===== src/rtl/weight_fetch_pkg.sv =====
// Shared types and helpers for the weight ROM fetch sequencer and its byte packer.
package weight_fetch_pkg;

  localparam int BYTE_W = 8;

  typedef enum logic [1:0] {
    ST_IDLE  = 2'd0,
    ST_FETCH = 2'd1,
    ST_DRAIN = 2'd2
  } state_e;

  // A single-lane build still needs a 1-bit lane index.
  function automatic int lane_idx_w(input int lanes);
    return (lanes > 1) ? $clog2(lanes) : 1;
  endfunction

endpackage


===== src/rtl/weight_fetch_byte_packer.sv =====
// Packs returning ROM bytes into LANES-wide beats and holds them on a valid/ready output.
module weight_fetch_byte_packer
  import weight_fetch_pkg::*;
#(
  parameter int LANES = 4
) (
  input  logic                    clk,
  input  logic                    rst,
  input  logic                    byte_vld_i,
  input  logic [BYTE_W-1:0]       byte_i,
  input  logic                    byte_last_i,
  input  logic                    pend_i,
  output logic                    credit_o,
  output logic                    out_valid_o,
  input  logic                    out_ready_i,
  output logic [LANES*BYTE_W-1:0] out_data_o,
  output logic                    out_last_o
);

  localparam int LIDX_W = lane_idx_w(LANES);
  localparam int FILL_W = LIDX_W + 1;
  localparam int CNT_W  = LIDX_W + 2;

  logic [LANES-1:0][BYTE_W-1:0] asm_q, asm_d, word;
  logic [FILL_W-1:0]            fill_q, fill_d;
  logic                         asm_last_q, asm_last_d;
  logic [LANES*BYTE_W-1:0]      out_data_q, out_data_d;
  logic                         out_valid_q, out_valid_d;
  logic                         out_last_q, out_last_d;
  logic                         out_free, stalled, complete, move;
  logic [CNT_W-1:0]             committed;

  always_comb begin
    out_free = !out_valid_q || out_ready_i;
    stalled  = (fill_q == FILL_W'(LANES));
    complete = byte_vld_i && (fill_q == FILL_W'(LANES - 1));
    move     = out_free && (stalled || complete);

    word = asm_q;
    if (byte_vld_i) word[fill_q[LIDX_W-1:0]] = byte_i;

    asm_d       = word;
    fill_d      = fill_q;
    asm_last_d  = complete ? byte_last_i : asm_last_q;
    out_data_d  = out_data_q;
    out_last_d  = out_last_q;
    out_valid_d = out_valid_q && !out_ready_i;

    if (move) begin
      out_data_d  = word;
      out_last_d  = stalled ? asm_last_q : byte_last_i;
      out_valid_d = 1'b1;
      fill_d      = '0;
    end else if (byte_vld_i) begin
      fill_d = fill_q + FILL_W'(1);
    end

    // A read decided now lands two cycles later; assume the consumer stalls from next cycle on.
    committed = CNT_W'(fill_q) + CNT_W'(byte_vld_i) + CNT_W'(pend_i);
    credit_o  = (committed < CNT_W'(LANES)) ||
                (out_free && (committed < CNT_W'(2 * LANES)));
  end

  always_ff @(posedge clk) begin
    if (rst) begin
      asm_q       <= '0;
      fill_q      <= '0;
      asm_last_q  <= 1'b0;
      out_data_q  <= '0;
      out_valid_q <= 1'b0;
      out_last_q  <= 1'b0;
    end else begin
      asm_q       <= asm_d;
      fill_q      <= fill_d;
      asm_last_q  <= asm_last_d;
      out_data_q  <= out_data_d;
      out_valid_q <= out_valid_d;
      out_last_q  <= out_last_d;
    end
  end

  assign out_valid_o = out_valid_q;
  assign out_data_o  = out_data_q;
  assign out_last_o  = out_last_q;

endmodule


===== src/rtl/weight_fetch.sv =====
// Walks a contiguous weight ROM range and streams the bytes out as packed LANES-wide beats.
// state    | meaning
// ST_IDLE  | waiting for start; zero-length commands only pulse done
// ST_FETCH | issuing one ROM read per cycle while the packer has credit
// ST_DRAIN | all reads issued; waiting for the final beat handshake
module weight_fetch
  import weight_fetch_pkg::*;
#(
  parameter int  DEPTH  = 1024,
  parameter int  LANES  = 4,
  parameter int  LEN_W  = 16,
  localparam int ADDR_W = $clog2(DEPTH)
) (
  input  logic                    clk,
  input  logic                    rst,
  input  logic                    start,
  input  logic [ADDR_W-1:0]       base_addr,
  input  logic [LEN_W-1:0]        num_beats,
  output logic                    busy,
  output logic                    done,
  output logic [ADDR_W-1:0]       rom_addr,
  input  logic [BYTE_W-1:0]       rom_data,
  output logic                    out_valid,
  input  logic                    out_ready,
  output logic [LANES*BYTE_W-1:0] out_data,
  output logic                    out_last
);

  localparam int LIDX_W = lane_idx_w(LANES);

  state_e              state_q, state_d;
  logic [ADDR_W-1:0]   addr_q, addr_d, nxt_q, nxt_d, iss_addr;
  logic [LEN_W-1:0]    beats_q, beats_d, iss_beats;
  logic [LIDX_W-1:0]   lane_q, lane_d, iss_lane;
  logic                rd_q, rd_d, rd_last_q, rd_last_d;
  logic                vld_q, vld_last_q;
  logic                zdone_q, zdone_d;
  logic                issue, last_byte, fin, credit;

  always_comb begin
    state_d   = state_q;
    addr_d    = addr_q;
    nxt_d     = nxt_q;
    beats_d   = beats_q;
    lane_d    = lane_q;
    rd_d      = 1'b0;
    rd_last_d = 1'b0;
    zdone_d   = 1'b0;
    issue     = 1'b0;
    fin       = 1'b0;
    iss_addr  = nxt_q;
    iss_beats = beats_q;
    iss_lane  = lane_q;

    unique case (state_q)
      ST_IDLE: begin
        if (start) begin
          if (num_beats == '0) begin
            zdone_d = 1'b1;
          end else begin
            issue     = 1'b1;
            iss_addr  = base_addr;
            iss_beats = num_beats;
            iss_lane  = LIDX_W'(LANES - 1);
          end
        end
      end
      ST_FETCH: issue = credit;
      ST_DRAIN: begin
        if (out_valid && out_ready && out_last) begin
          fin     = 1'b1;
          state_d = ST_IDLE;
        end
      end
      default: state_d = ST_IDLE;
    endcase

    // Beat and lane counters run down; the final byte is the terminal count of both.
    last_byte = (iss_beats == LEN_W'(1)) && (iss_lane == '0);
    if (issue) begin
      addr_d    = iss_addr;
      nxt_d     = (iss_addr == ADDR_W'(DEPTH - 1)) ? '0 : iss_addr + ADDR_W'(1);
      rd_d      = 1'b1;
      rd_last_d = last_byte;
      lane_d    = (iss_lane == '0) ? LIDX_W'(LANES - 1) : iss_lane - LIDX_W'(1);
      beats_d   = (iss_lane == '0) ? iss_beats - LEN_W'(1) : iss_beats;
      state_d   = last_byte ? ST_DRAIN : ST_FETCH;
    end
  end

  always_ff @(posedge clk) begin
    if (rst) begin
      state_q    <= ST_IDLE;
      addr_q     <= '0;
      nxt_q      <= '0;
      beats_q    <= '0;
      lane_q     <= '0;
      rd_q       <= 1'b0;
      rd_last_q  <= 1'b0;
      vld_q      <= 1'b0;
      vld_last_q <= 1'b0;
      zdone_q    <= 1'b0;
    end else begin
      state_q    <= state_d;
      addr_q     <= addr_d;
      nxt_q      <= nxt_d;
      beats_q    <= beats_d;
      lane_q     <= lane_d;
      rd_q       <= rd_d;
      rd_last_q  <= rd_last_d;
      vld_q      <= rd_q;
      vld_last_q <= rd_last_q;
      zdone_q    <= zdone_d;
    end
  end

  weight_fetch_byte_packer #(.LANES(LANES)) u_packer (
    .clk         (clk),
    .rst         (rst),
    .byte_vld_i  (vld_q),
    .byte_i      (rom_data),
    .byte_last_i (vld_last_q),
    .pend_i      (rd_q),
    .credit_o    (credit),
    .out_valid_o (out_valid),
    .out_ready_i (out_ready),
    .out_data_o  (out_data),
    .out_last_o  (out_last)
  );

  assign busy     = (state_q != ST_IDLE);
  assign done     = zdone_q | fin;
  assign rom_addr = addr_q;

endmodule

===== config.mk =====
export PLATFORM = ihp-sg13g2
export DESIGN_NAME = weight_fetch
export DESIGN_NICKNAME = d
export VERILOG_FILES = /design/src/rtl/weight_fetch_pkg.sv /design/src/rtl/weight_fetch_byte_packer.sv /design/src/rtl/weight_fetch.sv
export SDC_FILE = /design/constraint.sdc
export NUM_CORES = 1
export LEC_CHECK = 0
export ABC_AREA = 1
export BUFFER_PORTS_ARGS = -buffer_cell sg13g2_buf_2
export CAP_MARGIN = 20
export CORE_UTILIZATION = 35
export DETAILED_ROUTE_END_ITERATION = 16
export PLACE_DENSITY = 0.52
export SKIP_CTS_REPAIR_TIMING = 1
export SLEW_MARGIN = 25
export SYNTH_ARGS = -nofsm -noshare
export SYNTH_HDL_FRONTEND = slang
export SYNTH_SLANG_ARGS = --single-unit

===== constraint.sdc =====
create_clock -name clk -period 1.78 [get_ports clk]
set_input_delay 0.178 -clock clk [delete_from_list [all_inputs] [get_ports clk]]
set_output_delay 0.178 -clock clk [all_outputs]
set_load 0.01 [all_outputs]

Word level (Yosys, flattened, before mapping)
Cells that the tools add are included.
- input bits: 38
- output and inout port bits: 46
- word-level logic and storage cells: 92
- register bits: 115
- order comparisons: 4
- mux-type cells: 29
- bitwise logic cells: 4
- equality and inequality tests: 8
- reductions and logical operators: 22
- add/subtract/negate cells: 6
- operator list (cell ; count):
    2-to-1 mux 16 bit ; 4
    2-to-1 mux 10 bit ; 4
    bitwise mux 32 bit ; 1
    2-to-1 mux 32 bit ; 1
    demux 8 bit (select 2 bit) ; 1
    == test 16 x 1 -> 1 bit (second input constant) ; 1
    zero test 16 bit ; 1
    subtractor 16 x 1 -> 16 bit (second input constant) ; 1
    2-to-1 mux 2 bit ; 7
    adder 10 x 1 -> 10 bit (second input constant) ; 1
    == test 10 bit (second input constant) ; 1
    logical AND 1 bit ; 8
    2-to-1 mux 1 bit ; 8
    2-to-1 mux 8 bit ; 1
    OR reduction 2 bit ; 3
    adder 3 x 1 -> 4 bit ; 1
    adder 4 x 1 -> 4 bit ; 1
    zero test 2 bit ; 2
    less-than comparator 4 x 3 -> 1 bit (second input constant) ; 1
    less-than comparator 4 bit (second input constant) ; 1
    one-hot mux 2 bit (2 select lines) ; 1
    adder 3 x 1 -> 3 bit (second input constant) ; 1
    == test 3 x 2 -> 1 bit (second input constant) ; 1
    == test 3 bit (second input constant) ; 1
    other kinds (15) ; 20

Longest topological paths before layout
Gate-level depths: netlist (run 1).
- word-level depth: 8
- depth in mapped cells: 16
- gate-level depth less buffers: 15

Cells and area by module
Synthesis (run 1) repeated with hierarchy kept, for this count alone.
- cells, all modules: 658
- area, all modules: 10210.9 µm²
- modules (own cells, without submodules) (module ; instances ; cells each ; area each (µm²) ; seq. area each (µm²)):
    weight_fetch_byte_packer ; 1 ; 326 ; 5519.4 ; 3429.2
    weight_fetch ; 1 ; 332 ; 4691.5 ; 2204.5

Least setup slack after synthesis (run 1)
No wires, ideal clock.
- path type: register to register
- start point: reg state_q[1]
- end point: reg nxt_q[8]
- clock period less this slack: 1.485 ns
- required time: 1.655 ns
- buffers on the path: 2
- library setup time: 0.125 ns
- data arrival time: 1.361 ns
- setup slack: 0.295 ns
- stages on the path, launching flop included: 14
- path through: dfrbpq_1 > nor2_2 > nand2_2 > inv_4 > nand2_2 > buf_8 > buf_16 > nand2b_2 > nor2b_2 > nand4_1 > nor3_2 > nand3_1 > nand2_2 > a21oi_2
- cells in the longest elaborated chain, start to end: 4
- elaborated cells on any way between the ends: 7
- classes of those cells: 1 x add/sub; 2 x eq/ne; 3 x mux; 1 x reduce/logical
- ends and longest elaborated chain (what ; RTL line ; RTL):
    start, declared ; weight_fetch.sv:31 ; state_e state_q, state_d;
    start signal, assigned ; weight_fetch.sv:104 ; state_q <= state_d;
    zero test 2 bit ; weight_fetch.sv:55 ; unique case (state_q)
    2-to-1 mux 10 bit ; weight_fetch.sv:55 ;
    adder 10 x 1 -> 10 bit or == test 10 bit (tied branches) ; weight_fetch.sv:82 ; nxt_d = (iss_addr == ADDR_W'(DEPTH - 1)) ? '0 : iss_addr + ADDR_W'(1);
    2-to-1 mux 10 bit ; weight_fetch.sv:82 ;
    end signal, assigned ; weight_fetch.sv:106 ; nxt_q <= nxt_d;
    end, declared ; weight_fetch.sv:32 ; logic [ADDR_W-1:0] addr_q, addr_d, nxt_q, nxt_d, iss_addr;
Parallel ways exist; a longest one is shown, timed or not.
A chain may end at the register's enable or synchronous reset.

Final worst setup path (run 1)
- start point: reg state_q[1]
- end point: reg zdone_q
- cells in the longest elaborated chain, start to end: 3
- ends and longest elaborated chain (what ; RTL line ; RTL):
    zero test 2 bit ; weight_fetch.sv:55 ;
    inverter 1 bit (no source line) ; - ;
    OR reduction 3 bit (no source line) ; - ;
    end signal, assigned ; weight_fetch.sv:113 ; zdone_q <= zdone_d;
    end, declared ; weight_fetch.sv:37 ; logic zdone_q, zdone_d;
No other way between the ends.

==> results.md, run 1 <==
- Critical path data required time: 2.01 ns
- GRT overflow: 0
- WL Metal3: roughly 9000 µm
- Clk root buf: buf_8
- Die area: 42100 µm²
- Peak fanout along the critical path: 4
- CP most frequent cell: buf_1
- Synth area leaders: dfrbpq_1 56%, inv_1 6.7%, o21ai_1 5.5%
- Mean post-synth cell area: 15.5 µm²
- PD cells: 584 nW/µm²
- CTS max path bufs: 3
- Worst r2r path cells: 19
- CTS tree: built
- Share of cells above drive strength 1: 0.181
- Diodes inserted: 0
- First-pass GRT wire length: 32600 µm
- Leading area contributor after synthesis: dfrbpq_1
- WL/cell: roughly 22 µm
- Total Routed Length: 20900 µm
- Sink Count: roughly 120
- Drt first pass iters: 4
- F_max: between 0.5 and 0.6 GHz
- Final worst slack: around 0.053 ns
- Synth cell count leaders: 125 x inv_1, 115 x dfrbpq_1, 64 x nor2_1
- Port Buffers: 83
- Sw Pwr: 1.43 mW
- Combinational Power Share: 0.068
- Final Setup Violations: 0
- Clock power frac: 0.468
- R2r startpoint: state_q[1]$_SDFFE_PP0P_
- Routed Antenna Nets: 0
- CP max-delay cell: dfrbpq_1
- Final Cell Area: 13700 µm²
- Period utilization: 0.970
- TritonCTS buffer count: 49
- Min-Delay Endpoint: u_packer.asm_q[31]$_SDFF_PP0_
- Internal Power: 6.55 mW
- Number of cells after detailed placement: 882
- Hold Path Depth: 3
- Syn Inst Count: about 650
- FF-to-FF End: zdone_q$_SDFF_PP0_
- Seq pwr share: 0.464
- Row cnt: 44
- Crit Path Class: flop to flop
- Top_reg_cell synth: dfrbpq_1
- DR WL Metal4: 421 µm
- Layout Nets: 996
- Maximum vdd drop: 0.0116 V
- P&R area growth vs syn: 34.9%
- Worst setup SP type: flop
- Largest net degree at the start of global routing: 17
- Vias in the first global route: 5148
- Final Wtd Congestion: 0.483
- Sequential area share after synthesis: 0.556
- Core Area: 28300 µm²
- Synthesized flop and latch total: 115
- Worst path cell trace: nor2_2 > nand2_2 > buf_1 > buf_1 > buf_1 > buf_1 > buf_1 > buf_1 > buf_1 > buf_1 > buf_1 > buf_1 > buf_1 > buf_1 > buf_1 > buf_1 > buf_1 > buf_1 > nor3_1
- Failing checks: fanout limit
- DP Worst Slack: 0.00825 ns
- Status: finished with violations
- Hold/Removal Path Class: input pin to flop
- Rel. slew slack: 0.887
- # IOs: between 80 and 90
- Min-delay src: rom_data[7]
- Die H: 205 µm
- Dpl cell area: 11900 µm²
- Tapcells: 0
- Slew @ Worst Pin: about 0.28 ns
- Synthesis warning total: 1
- CP Data Arrival Time: 1.96 ns
- Count leader, synth: inv_1
- Reg-to-reg slack, setup: 0.05 ns
- Initial antenna violation count: 0
- Leak pwr: 975 nW
- DRC errors left: 0
- Post-layout util: 0.484
- H-tree Lvls: 5
- Crit-path max cell delay: around 0.20 ns
- Non-Filler Instances: 969
- Unique masters post-synth: 29
- Metal2 wire length: 11500 µm
- Worst setup EP type: flop
- Max-fanout violation count: 1
- Final Hold Vio Count: 0
- All-Layer GR Usage: 0.0674
- Vias per cell: 5.15
- Switching part of the total: 0.179
- Die X: approximately 210 µm
- Detailed placer's ending HPWL: about 16000 µm
- Initial DRC count: ~220
- Mapped Area: 10100 µm²
- Share of the synthesized area in the top cell type: 0.556
- Starting Density: 0.359
- Final Skew: ~0.014 ns
- Clk Latency, worst-skew pair: between 0.3 and 0.4 ns
- DR vias: 4995
- Max_cap viols: 0
- Final Slew Violations: 0
- Clk slew on worst S/H paths: 0.02 ns
- Final min period: 1.73 ns
## cells by family (layout without fill, tap and decap cells)
group                  Yosys count  in the layout  share of synthesized area
other                            1            115                   0.000716
buffers and inverters          155            356                     0.0979
flip-flops                     115            115                      0.556
AO/OA/AOI/OAI                  159            159                      0.151
AND/OR/NAND/NOR                212            212                      0.177
XOR/XNOR                        12             12                     0.0172
## worst max-delay path, delay by kind of cell, from the launching register on
family / cells / cell delay [ns]
buffers and inverters: 16 / 1.07
DFF: 1 / 0.20
and+or+nand+nor: 3 / 0.31
## metal layers
layer	vias to the layer above	track usage	share of wire
Metal5	-	0	0.00081
Metal4	4	0	0.020
Metal3	85	0.106	0.43
Metal2	2191	0.170	0.55
Metal1	2715	-	-
## layout make-up
| class | count | area, µm² |
|---|---|---|
| Sequential cell | 115 | 5630 |
| Timing Repair Buffer | 168 | 1410 |
| Multi-Input combinational cell | 383 | 3520 |
| Fill cell | 1746 | 14600 |
| Inverter | 126 | 693 |
| Tie cell | 115 | 835 |
| Clock inverter | 13 | 70.8 |
| Clock buffer | 49 | 1500 |
## worst max path at each step
stage,from,endpoint,slack [ns],cells past startpoint
2_1_floorplan,state_q[1]$_SDFFE_PP0P_,nxt_q[8]$_SDFFE_PP0P_,0.29,13
5_1_grt,state_q[1]$_SDFFE_PP0P_,zdone_q$_SDFF_PP0_,-0.09,19
6_report,state_q[1]$_SDFFE_PP0P_,zdone_q$_SDFF_PP0_,0.05,19
3_3_place_gp,num_beats[5],nxt_q[9]$_SDFFE_PP0P_,0.08,12
3_5_place_dp,num_beats[8],nxt_q[8]$_SDFFE_PP0P_,0.008,14
4_1_cts,state_q[1]$_SDFFE_PP0P_,nxt_q[8]$_SDFFE_PP0P_,0.05,12
## registers in the layout (all words and copies together) (netlist names), 2 cells and up
register             count
u_packer.out_data_o     32
state_q                  2
lane_q                   2
beats_q                 16
rom_addr                10
u_packer.fill_q          3
nxt_q                   10
u_packer.asm_q          32
## metrics by stage
stage               TNS (ns)  hold WS, ns  power, mW
floorplan                  0        0.246       4.07
global placement           0        0.249       4.23
detailed placement         0        0.254       4.24
CTS                        0       0.0134       8.01
global route          -0.110       0.0463       8.27
finish                     0       0.0527       7.98
## cell usage in the layout (no fill, tap or decap), types with 2 or more instances in the layout
cell	n
inv_1	137
dfrbpq_1	115
tiehi	115
buf_2	87
buf_1	76
nor2_1	64
o21ai_1	61
nand2_1	57
a21oi_1	49
a22oi_1	48
buf_8	33
nor3_1	25
buf_16	16
nand3_1	15
nor2_2	11
nand2_2	11
xnor2_1	11
nand2b_1	7
nor2b_1	6
nor3_2	5
buf_4	5
nand4_1	4
nor2b_2	2
nand2b_2	2
## power by group through the flow
stage / clock network [mW] / logic, mW / registers, mW
CTS: 3.79 / 0.514 / 3.70
detailed placement: 0 / 0.511 / 3.73
global route: 3.95 / 0.617 / 3.71
floorplan: 0 / 0.353 / 3.72
finish: 3.73 / 0.545 / 3.70
global placement: 0 / 0.508 / 3.72
No activity file was read; power rests on OpenSTA's default activity.
==> run 2: changes to the inputs <==
--- a/config.mk
+++ b/config.mk
@@ -8,9 +8,11 @@
 export ABC_AREA = 1
 export BUFFER_PORTS_ARGS = -buffer_cell sg13g2_buf_2
 export CAP_MARGIN = 20
-export CORE_UTILIZATION = 35
+export CELL_PAD_IN_SITES_DETAIL_PLACEMENT = 1
+export CELL_PAD_IN_SITES_GLOBAL_PLACEMENT = 1
+export CORE_UTILIZATION = 44
 export DETAILED_ROUTE_END_ITERATION = 16
-export PLACE_DENSITY = 0.52
+export PLACE_DENSITY = 0.78
 export SKIP_CTS_REPAIR_TIMING = 1
 export SLEW_MARGIN = 25
 export SYNTH_ARGS = -nofsm -noshare
==> run 2 against run 1 <==
  * The run still ends with fanout limit unresolved
  * Hold slack worse by 0.028 ns
  * Via count up 3.2%
  * Clock power about the same
  * Largest power group unchanged
  * Critical endpoint is now beats_q[11]$_SDFFE_PP0P_
  * Combinational power up 6.1%
  * Non-clock buffer count down 3
  * Cell area up 0.33%
  * Power up 0.78%
  * Sequential share of layout area down 0.11 points
  * Global-route usage up 2.1 points
  * Sequential power about the same
  * Clock-buffer cell count unchanged
==> results.md, run 2 (synthesized netlist as in run 1, its figures left out) <==
- DR vias: 5155 (was 4995)
- Crit Path Class: flop to flop (unchanged)
- Final Setup Violations: 0 (unchanged)
- Commonest non-fill, non-tap cell in the layout: inv_1 (unchanged)
- Vias per cell: 5.34 (was 5.15)
- CTS tree: built (unchanged)
- Most frequent cells in the layout: 137 x inv_1, 115 x tiehi, 113 x dfrbpq_1 (was 137 x inv_1, 115 x dfrbpq_1, 115 x tiehi)
- Die area: 34900 µm² (was 42100 µm²)
- Initial DRC count: 253 (was 218)
- H-tree Lvls: 5 (unchanged)
- Rel. slew slack: 0.822 (was 0.887)
- GRT overflow: 0 (unchanged)
- TritonCTS buffer count: 49 (unchanged)
- Layout Nets: 993 (was 996)
- Clk Latency, worst-skew pair: 0.38 ns (was 0.37 ns)
- Core Area: 22300 µm² (was 28300 µm²)
- Peak fanout along the critical path: 8 (was 4)
- Metal2 wire length: 13600 µm (was 11500 µm)
- Final min period: 1.70 ns (was 1.73 ns)
- Total power: 8.04 mW (was 7.98 mW)
- Final Skew: 0.0279 ns (was 0.0142 ns)
- Slew @ Worst Pin: 0.447 ns (was 0.284 ns)
- Sink Count: 115 (unchanged)
- Failing checks: fanout limit (unchanged)
- Max-fanout violation count: 1 (unchanged)
- WL Metal3: 8940 µm (was 8920 µm)
- Post-layout util: 0.615 (was 0.484)
- Worst setup EP type: flop (unchanged)
- Initial antenna violation count: 0 (unchanged)
- Final Slew Violations: 0 (unchanged)
- Port Buffers: 83 (unchanged)
- Starting Density: 0.455 (was 0.359)
- Die H: 187 µm (was 205 µm)
- Critical path's top delay family: simple AND/OR/NAND/NOR gates (was buffers and inverters)
- Critical path data required time: 2.02 ns (was 2.01 ns)
- PD cells: 586 nW/µm² (was 584 nW/µm²)
- F_max: 0.587 GHz (was 0.579 GHz)
- All-Layer GR Usage: 0.0882 (was 0.0674)
- First-pass GRT wire length: 35000 µm (was 32600 µm)
- Hold/Removal Path Class: input pin to flop (unchanged)
- Period utilization: 0.957 (was 0.970)
- Non-Filler Instances: 966 (was 969)
- Row cnt: 39 (was 44)
- Share of cells above drive strength 1: 0.193 (was 0.181)
- DRC errors left: 0 (unchanged)
- Final Hold Vio Count: 0 (unchanged)
- Detailed placer's ending HPWL: 16600 µm (was 15600 µm)
- Maximum vdd drop: 0.00967 V (was 0.0116 V)
- Number of cells after detailed placement: 882 (unchanged)
- CTS max path bufs: 3 (unchanged)
- Clk slew on worst S/H paths: 0.03 ns (was 0.02 ns)
- DR WL Metal4: 582 µm (was 421 µm)
- CP max-delay cell: dfrbpq_2 (was dfrbpq_1)
- Worst path cell trace: nor2_2 > nand2_2 > inv_4 > nand2_2 > buf_8 > a22oi_1 > inv_1 > nor3_2 > inv_1 > nor2_2 > buf_1 > a21oi_1 > nor2_1 > nor2_1 (was nor2_2 > nand2_2 > buf_1 > buf_1 > buf_1 > buf_1 > buf_1 > buf_1 > buf_1 > buf_1 > buf_1 > buf_1 > buf_1 > buf_1 > buf_1 > buf_1 > buf_1 > buf_1 > nor3_1)
- WL/cell: 24.0 µm (was 21.5 µm)
- Crit-path max cell delay: 0.19 ns (was 0.20 ns)
- Final Wtd Congestion: 0.477 (was 0.483)
- Tapcells: 0 (unchanged)
- Hold_ws: 0.0243 ns (was 0.0527 ns)
- Largest net degree at the start of global routing: 17 (unchanged)
- Vias in the first global route: 5341 (was 5148)
- Total Routed Length: 23200 µm (was 20900 µm)
- CP Data Arrival Time: 1.94 ns (was 1.96 ns)
- Clk root buf: buf_8 (unchanged)
- Final setup TNS: 0 ns (unchanged)
- Worst setup SP type: flop (unchanged)
- Routed Antenna Nets: 0 (unchanged)
- Top Layer Used: Metal5 (unchanged)
- Diodes inserted: 0 (unchanged)
- Leak pwr: 520 nW (was 975 nW)
- Die X: 187 µm (was 205 µm)
- Status: finished with violations (unchanged)
- Drt first pass iters: 4 (unchanged)
- Max_cap viols: 0 (unchanged)
- P&R area growth vs syn: 35.3% (was 34.9%)
- # IOs: 84 (unchanged)
- Worst path bufs/invs: 5 (was 16)
-- run 2: cell count changes in the layout (fill, tap and decap cells not counted), sizes merged --
cell  delta
buf      -3
-- run 2: through the flow --
stage               area, µm²  setup slack [ns]
floorplan               11000             0.295
global placement        11900            0.0984
detailed placement      11900           -0.0674
CTS                     13400           -0.0176
global route            13700            -0.133
finish                  13700            0.0757
-- run 2: final cells by class --
class / count / area (µm²)
inverters: 126 / 693
clock inverters: 13 / 70.8
tie cells: 115 / 835
fillers: 1511 / 8570
multi-input cells: 383 / 3550
clock buffers: 49 / 1500
flip-flops and latches: 115 / 5640
repair buffers: 165 / 1430
-- run 2: final timing paths --
path	from	end	slack, ns	cells past startpoint
worst max-delay path	state_q[0]$_SDFFE_PP0P_	beats_q[11]$_SDFFE_PP0P_	0.08	14
worst min-delay path	start	zdone_q$_SDFF_PP0_	0.02	3
worst max register to register	state_q[0]$_SDFFE_PP0P_	beats_q[11]$_SDFFE_PP0P_	0.08	14
worst min register to register	rd_last_q$_SDFF_PP0_	vld_last_q$_SDFF_PP0_	0.26	1
-- run 2: power breakdown --
| group | internal [mW] | total, mW | switching (mW) |
|---|---|---|---|
| combinational | 0.213 | 0.578 | 0.365 |
| clock | 2.68 | 3.76 | 1.07 |
| sequential | 3.66 | 3.71 | 0.0445 |
| total | 6.56 | 8.04 | 1.48 |
-- run 2: routing by layer --
| layer | vias to the layer above | global-route usage |
|---|---|---|
| Metal1 | 2709 | - |
| Metal2 | 2346 | 0.240 |
| Metal3 | 98 | 0.125 |
| Metal4 | 2 | 0.000772 |
| Metal5 | - | 0 |
-- run 2: worst register-to-register path, stage delays in order (launching register included) --
cell and delay [ns]:
dfrbpq_2 0.19, nor2_2 0.08, nand2_2 0.10, inv_4 0.06, nand2_2 0.09, buf_8 0.11, a22oi_1 0.18, inv_1 0.13
nor3_2 0.13, inv_1 0.08, nor2_2 0.13, buf_1 0.11, a21oi_1 0.06, nor2_1 0.07, nor2_1 0.04
==> run 3: changes to the inputs <==
--- a/config.mk
+++ b/config.mk
@@ -10,6 +10,7 @@
 export CAP_MARGIN = 20
 export CELL_PAD_IN_SITES_DETAIL_PLACEMENT = 1
 export CELL_PAD_IN_SITES_GLOBAL_PLACEMENT = 1
+export CORE_MARGIN = 24
 export CORE_UTILIZATION = 44
 export DETAILED_ROUTE_END_ITERATION = 16
 export PLACE_DENSITY = 0.78
==> run 3 against run 2 <==
  * The flow still finishes with violations (fanout limit)
  * Wire length fell by 1.2%
  * Hold slack improved by 0.027 ns
  * Final cell count fell by 0.83%
  * Cell area fell by 0.85%
  * Critical endpoint is now beats_q[15]$_SDFFE_PP0P_
  * Combinational power fell by 3%
  * Register-to-register slack improved by 0.03 ns
  * First-iteration DRC count rose by 32%
  * Sequential share of layout area rose by 0.34 points
  * Via count fell by 0.78%
  * Largest power group unchanged
  * Critical path type unchanged
  * Global-route usage fell by 1.1 points
  * Power fell by 0.53%
==> results.md, run 3 (synthesized netlist as in run 1, its figures left out) <==
- Row cnt: 39 (unchanged)
- R2r startpoint: state_q[1]$_SDFFE_PP0P_ (was state_q[0]$_SDFFE_PP0P_)
- Period utilization: 0.939 (was 0.957)
- Hold/Removal Path Class: input pin to flop (unchanged)
- H-tree Lvls: 5 (unchanged)
- Status: finished with violations (unchanged)
- Commonest non-fill, non-tap cell in the layout: inv_1 (unchanged)
- Internal Power: 6.55 mW (was 6.56 mW)
- Final Wtd Congestion: 0.505 (was 0.477)
- Clock power frac: 0.467 (about the same)
- WL/cell: 23.9 µm (was 24.0 µm)
- Initial DRC count: 333 (was 253)
- Vias per cell: 5.34 (about the same)
- F_max: 0.598 GHz (was 0.587 GHz)
- Clk root buf: buf_8 (unchanged)
- Die H: 200 µm (was 187 µm)
- Seq pwr share: 0.463 (was 0.461)
- CP Data Arrival Time: 1.91 ns (was 1.94 ns)
- Max-fanout violation count: 1 (unchanged)
- Final Hold Vio Count: 0 (unchanged)
- CTS tree: built (unchanged)
- Maximum vdd drop: 0.00628 V (was 0.00967 V)
- Total Routed Length: 22900 µm (was 23200 µm)
- Largest net degree at the start of global routing: 17 (unchanged)
- Multi-input gate area: 3520 µm² (was 3550 µm²)
- DR vias: 5115 (was 5155)
- Combinational Power Share: 0.070 (was 0.072)
- Die X: 200 µm (was 187 µm)
- Peak fanout along the critical path: 7 (was 8)
- # IOs: 84 (unchanged)
- Sink Count: 115 (unchanged)
- Port Buffers: 83 (unchanged)
- Critical path data required time: 2.02 ns (about the same)
- TritonCTS buffer count: 49 (unchanged)
- Worst r2r path cells: 15 (was 14)
- Min-Delay Endpoint: u_packer.asm_q[31]$_SDFF_PP0_ (was zdone_q$_SDFF_PP0_)
- Final min period: 1.67 ns (was 1.70 ns)
- Storage cell area: 5640 µm² (about the same)
- Tapcells: 0 (unchanged)
- Diodes inserted: 0 (unchanged)
- Reg-to-reg slack, setup: 0.11 ns (was 0.08 ns)
- Worst setup EP type: flop (unchanged)
- Rel. slew slack: 0.798 (was 0.822)
- Final Slew Violations: 0 (unchanged)
- All-Layer GR Usage: 0.0776 (was 0.0882)
- Fill cell count: 1555 (was 1511)
- Slew @ Worst Pin: 0.507 ns (was 0.447 ns)
- Total power: 8.00 mW (was 8.04 mW)
- FF-to-FF End: beats_q[15]$_SDFFE_PP0P_ (was beats_q[11]$_SDFFE_PP0P_)
- Drt first pass iters: 4 (unchanged)
- P&R area growth vs syn: 34.2% (was 35.3%)
- Final Setup Violations: 0 (unchanged)
- Hold Path Depth: 3 (unchanged)
- Share of cells above drive strength 1: 0.186 (was 0.193)
- PD cells: 588 nW/µm² (was 586 nW/µm²)
- GRT overflow: 0 (unchanged)
- Clk Latency, worst-skew pair: 0.37 ns (was 0.38 ns)
- Detailed placer's ending HPWL: 17100 µm (was 16600 µm)
- Layout Nets: 985 (was 993)
- Core Area: 22400 µm² (was 22300 µm²)
- Switching part of the total: 0.181 (was 0.184)
- Starting Density: 0.453 (was 0.455)
- Failing checks: fanout limit (unchanged)
- Final Skew: 0.0107 ns (was 0.0279 ns)
- Min-delay src: rom_data[7] (was start)
- Worst setup SP type: flop (unchanged)
- Hold_ws: 0.0509 ns (was 0.0243 ns)
- Die area: 39900 µm² (was 34900 µm²)
- Vias in the first global route: 5394 (was 5341)
- Max_cap viols: 0 (unchanged)
- Final setup TNS: 0 ns (unchanged)
- CTS max path bufs: 3 (unchanged)
- Initial antenna violation count: 0 (unchanged)
- Post-layout util: 0.608 (was 0.615)
- Sw Pwr: 1.45 mW (was 1.48 mW)
- DRC errors left: 0 (unchanged)
- Most frequent cells in the layout: 138 x inv_1, 115 x tiehi, 114 x dfrbpq_1 (was 137 x inv_1, 115 x tiehi, 113 x dfrbpq_1)
- Clk slew on worst S/H paths: 0.03 ns (about the same)
- Routed Antenna Nets: 0 (unchanged)
- Crit Path Class: flop to flop (unchanged)
- First-pass GRT wire length: 35600 µm (was 35000 µm)
- Leak pwr: 525 nW (was 520 nW)
run 3: cell type report:
| class | instances | area share |
|---|---|---|
| clock buffers | 49 | 0.111 |
| clock inverters | 13 | 0.00520 |
| inverters | 126 | 0.0508 |
| multi-input cells | 383 | 0.259 |
| flip-flops and latches | 115 | 0.414 |
| tie cells | 115 | 0.0614 |
| repair buffers | 157 | 0.0990 |
run 3: per-layer routing:
layer,wire length (µm),track usage,share of wire,vias to the layer above
Metal5,0,0,0,-
Metal4,583,0.000223,0.026,0
Metal3,9000,0.110,0.39,82
Metal2,13300,0.212,0.58,2348
Metal1,-,-,-,2685
run 3: metrics by stage:
stage	setup slack, ns	instance area [µm²]	instances
6_report	0.109	13600	958
3_3_place_gp	0.132	11800	879
2_1_floorplan	0.295	11000	768
3_5_place_dp	0.0914	11800	879
5_1_grt	-0.0129	13600	958
4_1_cts	0.0510	13400	941
run 3: worst max-delay path by stage:
stage,start,to,slack (ns),depth (start not counted)
finish,state_q[1]$_SDFFE_PP0P_,beats_q[15]$_SDFFE_PP0P_,0.11,15
global route,state_q[1]$_SDFFE_PP0P_,nxt_q[8]$_SDFFE_PP0P_,-0.01,13
CTS,state_q[1]$_SDFFE_PP0P_,beats_q[10]$_SDFFE_PP0P_,0.05,14
detailed placement,num_beats[14],nxt_q[8]$_SDFFE_PP0P_,0.09,15
global placement,num_beats[4],beats_q[15]$_SDFFE_PP0P_,0.13,15
floorplan,state_q[1]$_SDFFE_PP0P_,nxt_q[8]$_SDFFE_PP0P_,0.29,13
run 3: power by group through the flow:
| stage | sequential, mW | clock [mW] | combinational (mW) |
|---|---|---|---|
| after floorplan | 3.72 | 0 | 0.353 |
| after global placement | 3.72 | 0 | 0.501 |
| after detailed placement | 3.73 | 0 | 0.516 |
| after CTS | 3.70 | 3.77 | 0.524 |
| after global routing | 3.71 | 3.92 | 0.632 |
| final | 3.70 | 3.73 | 0.563 |
run 3: worst max-delay path: stages (launching register included):
cell      delay, ns
dfrbpq_2       0.20
nor2_2         0.08
nand2_2        0.10
inv_4          0.04
nand2_2        0.09
buf_8          0.11
a22oi_1        0.16
nand2_2        0.11
buf_4          0.09
nor3_2         0.14
buf_1          0.11
nand2_2        0.06
nor2_2         0.07
nand2_1        0.06
nor2b_1        0.08
nor2_1         0.04
